$ cat config.mk
export PLATFORM = asap7
export DESIGN_NAME = multi_cycle_ctrl
export DESIGN_NICKNAME = d
export VERILOG_FILES = /design/src/rtl/multi_cycle_ctrl.sv
export SDC_FILE = /design/constraint.sdc
export NUM_CORES = 1
export LEC_CHECK = 0
export ABC_CLOCK_PERIOD_IN_PS = 940
export BUFFER_PORTS_ARGS = -buffer_cell BUFx3_ASAP7_75t_R
export CORE_MARGIN = 1
export CORE_UTILIZATION = 40
export CORNER = WC
export DETAILED_ROUTE_END_ITERATION = 8
export PLACE_DENSITY_LB_ADDON = 0.25
export SYNTH_ARGS = -nofsm -noshare
export SYNTH_HDL_FRONTEND = slang
export SYNTH_SLANG_ARGS = --single-unit
$ cat constraint.sdc
# times in ps, capacitances in fF
create_clock -name clk -period 940 [get_ports clk]
set_input_delay 47 -clock clk [delete_from_list [all_inputs] [get_ports clk]]
set_output_delay 47 -clock clk [all_outputs]
set_load 10 [all_outputs]
$ cat src/rtl/multi_cycle_ctrl.sv
// multi_cycle_ctrl: multi-cycle FSM sequencing fetch/decode/exec/mem/wb for the RISC datapath
module multi_cycle_ctrl #(
  parameter logic [3:0] HALT_OP       = 4'b1111,
  parameter int         FETCH_TIMEOUT = 16
) (
  input  logic        clk,
  input  logic        proc_rst,
  input  logic [15:0] instr_in,
  input  logic        imem_ready,
  input  logic        Carry,
  input  logic        Zero,
  output logic        imem_req,
  output logic [15:0] instruction,
  output logic        reg_write,
  output logic        mem_read,
  output logic        mem_write,
  output logic        alu_src,
  output logic        pc_write,
  output logic        pc_src,
  output logic [2:0]  alu_op,
  output logic        halted,
  output logic        illegal,
  output logic        fetch_err,
  output logic [2:0]  state_out
);
  localparam int CW = $clog2(FETCH_TIMEOUT + 1);
  typedef enum logic [2:0] {
    S_FETCH  = 3'd0,
    S_DECODE = 3'd1,
    S_EXEC   = 3'd2,
    S_MEM    = 3'd3,
    S_WB     = 3'd4,
    S_HALT   = 3'd5
  } state_t;
  state_t          r_state, w_next;
  logic [15:0]     r_ir;
  logic [CW-1:0]   r_cnt;
  logic            r_cflag, r_zflag, r_illegal, r_fetch_err;
  logic [3:0]      w_op;
  logic            w_add, w_adi, w_nand, w_lw, w_sw, w_beq, w_halt;
  logic            w_legal, w_cond_ok, w_timeout, w_fetch_hit, w_br_taken, w_alu_phase;
  assign w_op        = r_ir[15:12];
  assign w_add       = w_op == 4'b0000;
  assign w_adi       = w_op == 4'b0001;
  assign w_nand      = w_op == 4'b0010;
  assign w_sw        = w_op == 4'b1001;
  assign w_lw        = w_op == 4'b1010;
  assign w_beq       = w_op == 4'b1100;
  assign w_halt      = w_op == HALT_OP;
  assign w_legal     = w_add | w_adi | w_nand | w_sw | w_lw | w_beq | w_halt;
  // R-type condition field: always / zero set / carry set / never
  assign w_cond_ok   = r_ir[1] ? (r_ir[0] ? 1'b0 : r_cflag) : (r_ir[0] ? r_zflag : 1'b1);
  assign w_timeout   = r_cnt == CW'(FETCH_TIMEOUT - 1);
  assign w_fetch_hit = r_state == S_FETCH && imem_ready;
  assign w_br_taken  = r_state == S_EXEC && w_beq && Zero;
  assign w_alu_phase = r_state == S_EXEC || r_state == S_MEM || r_state == S_WB;
  // state register
  always_ff @(posedge clk or negedge proc_rst)
    if (!proc_rst) r_state <= S_FETCH;
    else           r_state <= w_next;
  // next-state selection
  always_comb begin
    w_next = r_state;
    case (r_state)
      S_FETCH:  w_next = imem_ready ? S_DECODE : (w_timeout ? S_HALT : S_FETCH);
      S_DECODE: w_next = w_halt ? S_HALT
                       : (!w_legal || ((w_add || w_nand) && !w_cond_ok)) ? S_FETCH : S_EXEC;
      S_EXEC:   w_next = (w_lw || w_sw) ? S_MEM : (w_beq ? S_FETCH : S_WB);
      S_MEM:    w_next = w_lw ? S_WB : S_FETCH;
      S_WB:     w_next = S_FETCH;
      default:  w_next = S_HALT;
    endcase
  end
  // IR, architectural flags, sticky error flags and fetch-wait counter
  always_ff @(posedge clk or negedge proc_rst)
    if (!proc_rst) begin
      r_ir        <= '0;
      r_cnt       <= '0;
      r_cflag     <= 1'b0;
      r_zflag     <= 1'b0;
      r_illegal   <= 1'b0;
      r_fetch_err <= 1'b0;
    end else begin
      if (w_fetch_hit) r_ir <= instr_in;
      r_cnt <= (r_state == S_FETCH && !imem_ready && !w_timeout) ? r_cnt + CW'(1) : '0;
      if (r_state == S_FETCH && !imem_ready && w_timeout) r_fetch_err <= 1'b1;
      if (r_state == S_DECODE && !w_legal) r_illegal <= 1'b1;
      if (r_state == S_EXEC && (w_add || w_adi)) r_cflag <= Carry;
      if (r_state == S_EXEC && (w_add || w_adi || w_nand)) r_zflag <= Zero;
    end
  // datapath strobes, forced low while reset is held
  always_comb begin
    imem_req  = proc_rst && r_state == S_FETCH;
    pc_write  = proc_rst && (w_fetch_hit || w_br_taken);
    pc_src    = proc_rst && w_br_taken;
    alu_src   = proc_rst && w_alu_phase && (w_adi || w_lw || w_sw);
    alu_op    = (proc_rst && w_alu_phase) ? (w_nand ? 3'b010 : (w_beq ? 3'b001 : 3'b000)) : 3'b000;
    mem_read  = proc_rst && r_state == S_MEM && w_lw;
    mem_write = proc_rst && r_state == S_MEM && w_sw;
    reg_write = proc_rst && r_state == S_WB;
    halted    = r_state == S_HALT;
  end
  assign instruction = r_ir;
  assign illegal     = r_illegal;
  assign fetch_err   = r_fetch_err;
  assign state_out   = r_state;
endmodule

Word-level counts from Yosys, hierarchy flattened
Index checks and enable logic that the tools add are counted.

storage, ports and cells
  bits in registers = 28
  bits in latches = 0
  bits in writable memories = 0
  ROM bits = 0
  input bits = 21
  output and inout bits = 32
  logic and storage cells = 76
  memories kept = 0

operators by class
  add/subtract/negate cells = 1
  $mul = 0
  div/mod/pow operators = 0
  $lt $le $gt $ge = 0
  equal/unequal tests = 12
  shifts and indexed selects = 0
  muxes and demuxes = 15
  bitwise gates (word level) = 6
  reduce and logical (&&, ||, !) cells = 35

operators by type and width
  kind                   count
  $logic_and A1 B1 Y1    19
  $mux W3                6
  $eq A4 B4 Y1 const B   4
  $pmux W3 S5            1
  $logic_or A1 B1 Y1     10
  $eq A3 B2 Y1 const B   2
  $eq A3 B3 Y1 const B   2
  $mux W2                3
  $or A1 B1 Y1           6
  $add A5 B1 Y5 const B  1
  $eq A5 B4 Y1 const B   1
  $mux W5                1
  $eq A4 B1 Y1 const B   1
  $eq A4 B2 Y1 const B   1
  $logic_not A1 Y1       4
  $logic_not A4 Y1       1
  $mux W1                4
  $eq A3 B1 Y1 const B   1
  $logic_not A3 Y1       1

Depth between registers and ports, before layout
  word-level depth = 12
  gate-level depth with buffers = 6
  depth with buffers taken out = 4

Worst setup path after synthesis
Ideal clock, no wire load.

  path kind = register -> output
  start point = register r_ir[14] (netlist: instruction[14])
  end point = output port pc_write
  arrival = 431.5 ps
  required time = 893.0 ps
  setup slack = 461.5 ps
  cell stages (with the launch flop) = 5
  buffers on the path = 0
  path through = DFFASRHQNx1 INVx1 AND4x1 AND4x2 AO21x2

between the ends
  longest elaborated chain between the ends = 5

ends and longest elaborated chain
  item                              RTL line  source
  start, declared                   36        logic [15:0] r_ir;
  start signal, assigned            84        if (w_fetch_hit) r_ir <= instr_in;
  $eq A4 B4 Y1                      48        assign w_beq = w_op == 4'b1100;
  $logic_and A1 B1 Y1 (2 in a row)  55        assign w_br_taken = r_state == S_EXEC && w_beq && Zero;
  $logic_or A1 B1 Y1                94        pc_write = proc_rst && (w_fetch_hit || w_br_taken);
  $logic_and A1 B1 Y1               94
  end, declared                     18        output logic pc_write,

Every way passes these cells.

Worst setup path in the final report
  start point = register r_state[2] (netlist: state_out[2])
  end point = output port pc_write

between the ends
  longest elaborated chain between the ends = 5
  elaborated cells on any way between the ends = 7
  classes of those cells = eq/ne (1); reduce/logical (6)

ends and longest elaborated chain
  item                              RTL line  source
  start, declared                   35        state_t r_state, w_next;
  start signal, assigned            60        else r_state <= w_next;
  $eq A3 B2 Y1                      55
  $logic_and A1 B1 Y1 (2 in a row)  55
  $logic_or A1 B1 Y1 *              94
  $logic_and A1 B1 Y1 *             94

Mark *: on every way between the ends. The rest lies on a longest branch, timed or not.

==> summary.txt <==
Timing
  – Worst Tran Pin Value: roughly 180 ps
  – Max_slew headroom: 0.426
  – Hold_ws: -0.871 ps
  – Crit path time final: between 500 and 600 ps
  – Final WS setup: 398 ps
  – Final Max Tran Viols: 0
  – Hold Vio Cnt, Final: 1
  – Final TNS setup: 0 ps
  – Final worst path period share: 0.576
  – Setup skew after layout: 9.93 ps
  – Final setup violating endpoints: 0
  – RSZ-0062 raised after global routing: no
  – Fmax achieved: between 1.5 and 2 GHz

Detailed routing
  – Via count: around 1800
  – Detailed Route Iter0 Violations: 45
  – Drt first pass iters: 4
  – Drt total wl: around 450 um
  – Wire per inst: approximately 1.5 um
  – Post-route ant nets: 0
  – Drt drc: 0
  – Vias/cell: around 6

Clock network
  – Clock latency at the later pin of the worst-skew pair: approximately 80 ps
  – Clock Path Buffers: 2
  – CTS root buf: BUFx2
  – CTS Sinks: 28
  – Reg clk slew, reported paths: roughly 78 ps
  – H-tree levels: 1
  – CTS tree: done
  – Total CTS buffers: 3

Critical path
  – Crit end category: output port
  – Crit Path Class: flop to output port
  – CP peak stage delay: 148 ps
  – Critical path data required time: about 900 ps
  – CP Cell Sequence: AND3x1 -> BUFx2 -> AND2x2 -> AO21x2 -> BUFx3
  – CP Launch Type: flop
  – Top delay family on crit path: flip-flops
  – Critical Path Stages: 5
  – Cells on worst reg2reg path: 5
  – Critical path buffers and inverters: 2
  – Slowest cell on crit path: DFFASRHQNx1
  – CP max FO: 19
  – Crit path DAT: around 490 ps

Job
  – Maxcap violations: 0

Yosys
  – Synth area leader: DFFASRHQNx1
  – Syn. warnings: 1
  – Top cell type's share of synthesized area: 0.473
  – Count of different cell masters after synthesis: 28
  – Seq/Total Area, Yosys: 0.473
  – Top cells by count, synth: 28 x DFFASRHQNx1, 26 x AND3x1, 20 x INVx1
  – Post-Synthesis Cells: 164
  – Synthesized cell area: approximately 22 um2
  – Post-synthesis async set-or-reset flop share: 1.00
  – Avg Cell Area, Syn: roughly 0.14 um2
  – Yosys reg bits: 28
  – Ranking of synthesized cells by area: DFFASRHQNx1 47%, AND3x1 10%, AO21x1 7.4%
  – Ys flop type: DFFASRHQNx1
  – Count leader, synth: DFFASRHQNx1

Die
  – Die height: around 9.5 um
  – Starting Density: 0.413
  – Die area: approximately 90 um2
  – Core outline area: between 50 and 60 um2
  – Ports: 53
  – DIE WIDTH: 9.49 um
  – FP Rows: 27

GRT
  – Vias in the first global route: between 1500 and 2000
  – GRT Total Usage: 0.0666
  – Grt total ovfl: 0
  – First-pass GRT wire length: 774 um
  – Largest net degree at the start of global routing: 29

Finish
  – Net count, final: 274
  – # fillers: around 330
  – Ratio of cells with drive above 1 in the final layout: 0.397
  – # diodes: 0
  – Area grow syn2layout: 34.2%

Min path
  – Worst hold path type: input pin to flop
  – Worst hold stages: 3

Placement
  – Gpl congestion: around 0.5
  – Worst slack at placement: about 470 ps
  – Dpl hpwl: 338 um
  – Port bufs: 51

Outcome
  – Outcome: finished with violations
  – Failing checks: hold timing

Power
  – Leakage power: 0.316 uW
  – Power density over the cells: around 5900 nW/um2
  – Worst vdd ir: roughly 0.0012 V
metal layers:
metal	GRT usage	part of all wire	routed length [um]
M2	0.138	0.34	156
M3	0.135	0.49	221
M4	0.0243	0.099	45
M5	0.0283	0.064	29
M6	0	0	0
M7	0	0	0
worst register-to-register path: cells and delay by family, from the launching register on:
kind / cells / stage delay (ps)
AOI/OAI and AO/OA: 1 / 32
buffers and inverters: 1 / 60
DFF: 1 / 153
and+or+nand+nor: 3 / 210
final timing paths:
path                                        start                     endpoint  slack, ps
setup / recovery           state_out[2]$_DFF_PN0_                     pc_write        398
hold / removal                       instr_in[14]  instruction[14]$_DFFE_PN0P_       -0.9
setup reg to reg           state_out[0]$_DFF_PN0_   instruction[0]$_DFFE_PN0P_        469
hold reg to reg               illegal$_DFFE_PN0P_          illegal$_DFFE_PN0P_         78
max in group asynchronous                proc_rst          r_zflag$_DFFE_PN0P_        845
min in group asynchronous                proc_rst           r_cnt[2]$_DFF_PN0_         42
final cells by class:
| class | count | area [um2] | area share |
|---|---|---|---|
| sequential | 28 | 10.6 | 0.353 |
| multi-input combinational | 100 | 9.61 | 0.319 |
| clock inverter | 1 | 0.0729 | 0.00242 |
| timing repair buffer | 68 | 5.70 | 0.189 |
| inverter | 23 | 1.05 | 0.0349 |
| tap | 54 | 1.57 | 0.0523 |
| clock buffer | 3 | 0.219 | 0.00726 |
| tie | 29 | 1.27 | 0.0421 |
cells by family after synthesis:
family | count (synthesis) | share of synthesized area
AND/OR/NAND/NOR | 66 | 0.270
buffers and inverters | 34 | 0.0949
AO/OA/AOI/OAI | 32 | 0.144
flip-flops | 28 | 0.473
XOR/XNOR | 2 | 0.0143
other | 2 | 0.00390
registers in the layout (all words and copies together), names as in the netlist:
signal and flops:
fetch_err 1, r_zflag 1, instruction 16, illegal 1
r_cflag 1, state_out 3, r_cnt 5
power breakdown:
part / internal, uW / leakage (uW) / switching [uW] / total, uW
Combinational: 43.0 / 0.250 / 70.5 / 114
Sequential: 40.1 / 0.0628 / 12.2 / 52.4
Clock: 3.01 / 0.00389 / 8.49 / 11.5
per-stage QoR:
step / instances / cell area (um2) / util / hold slack (ps) / total power, uW
finish: 306 / 30.1 / 0.554 / -0.871 / 178
global route: 306 / 30.1 / 0.554 / 0.448 / 184
CTS: 305 / 30.0 / 0.553 / 0.0180 / 178
detailed placement: 286 / 28.6 / 0.527 / 75.1 / 166
global placement: 286 / 28.6 / 0.527 / 76.5 / 166
floorplan: 191 / 23.6 / - / 18.8 / 148
cells in the final DEF, fill, tap and decap left out, types with 2 or more instances in the layout:
cell         Yosys  routed
NOR2x1           5       5
OR2x2            5       5
DFFASRHQNx1     28      28
AO21x1          19      19
INVx2            3       3
TIEHIx1          1      28
BUFx2            4      20
AND2x2           8       8
OAI21x1          3       3
AND4x1           4       4
OR3x1            5       5
AND3x1          26      26
XOR2x2           2       2
INVx1           20      20
AND4x2           2       2
AO32x1           2       2
OR4x1            2       2
OA21x2           4       4
NAND2x1          5       5
BUFx3            4      51
AND5x1           3       3
what timing repair did:
item,in CTS,in global routing
setup buffers,0,0
endpoints found under the setup margin,0,0
hold buffers,15,1
gates resized for setup,0,0
hold endpoints to repair,41,1
Power figures use the tool's default switching activity.
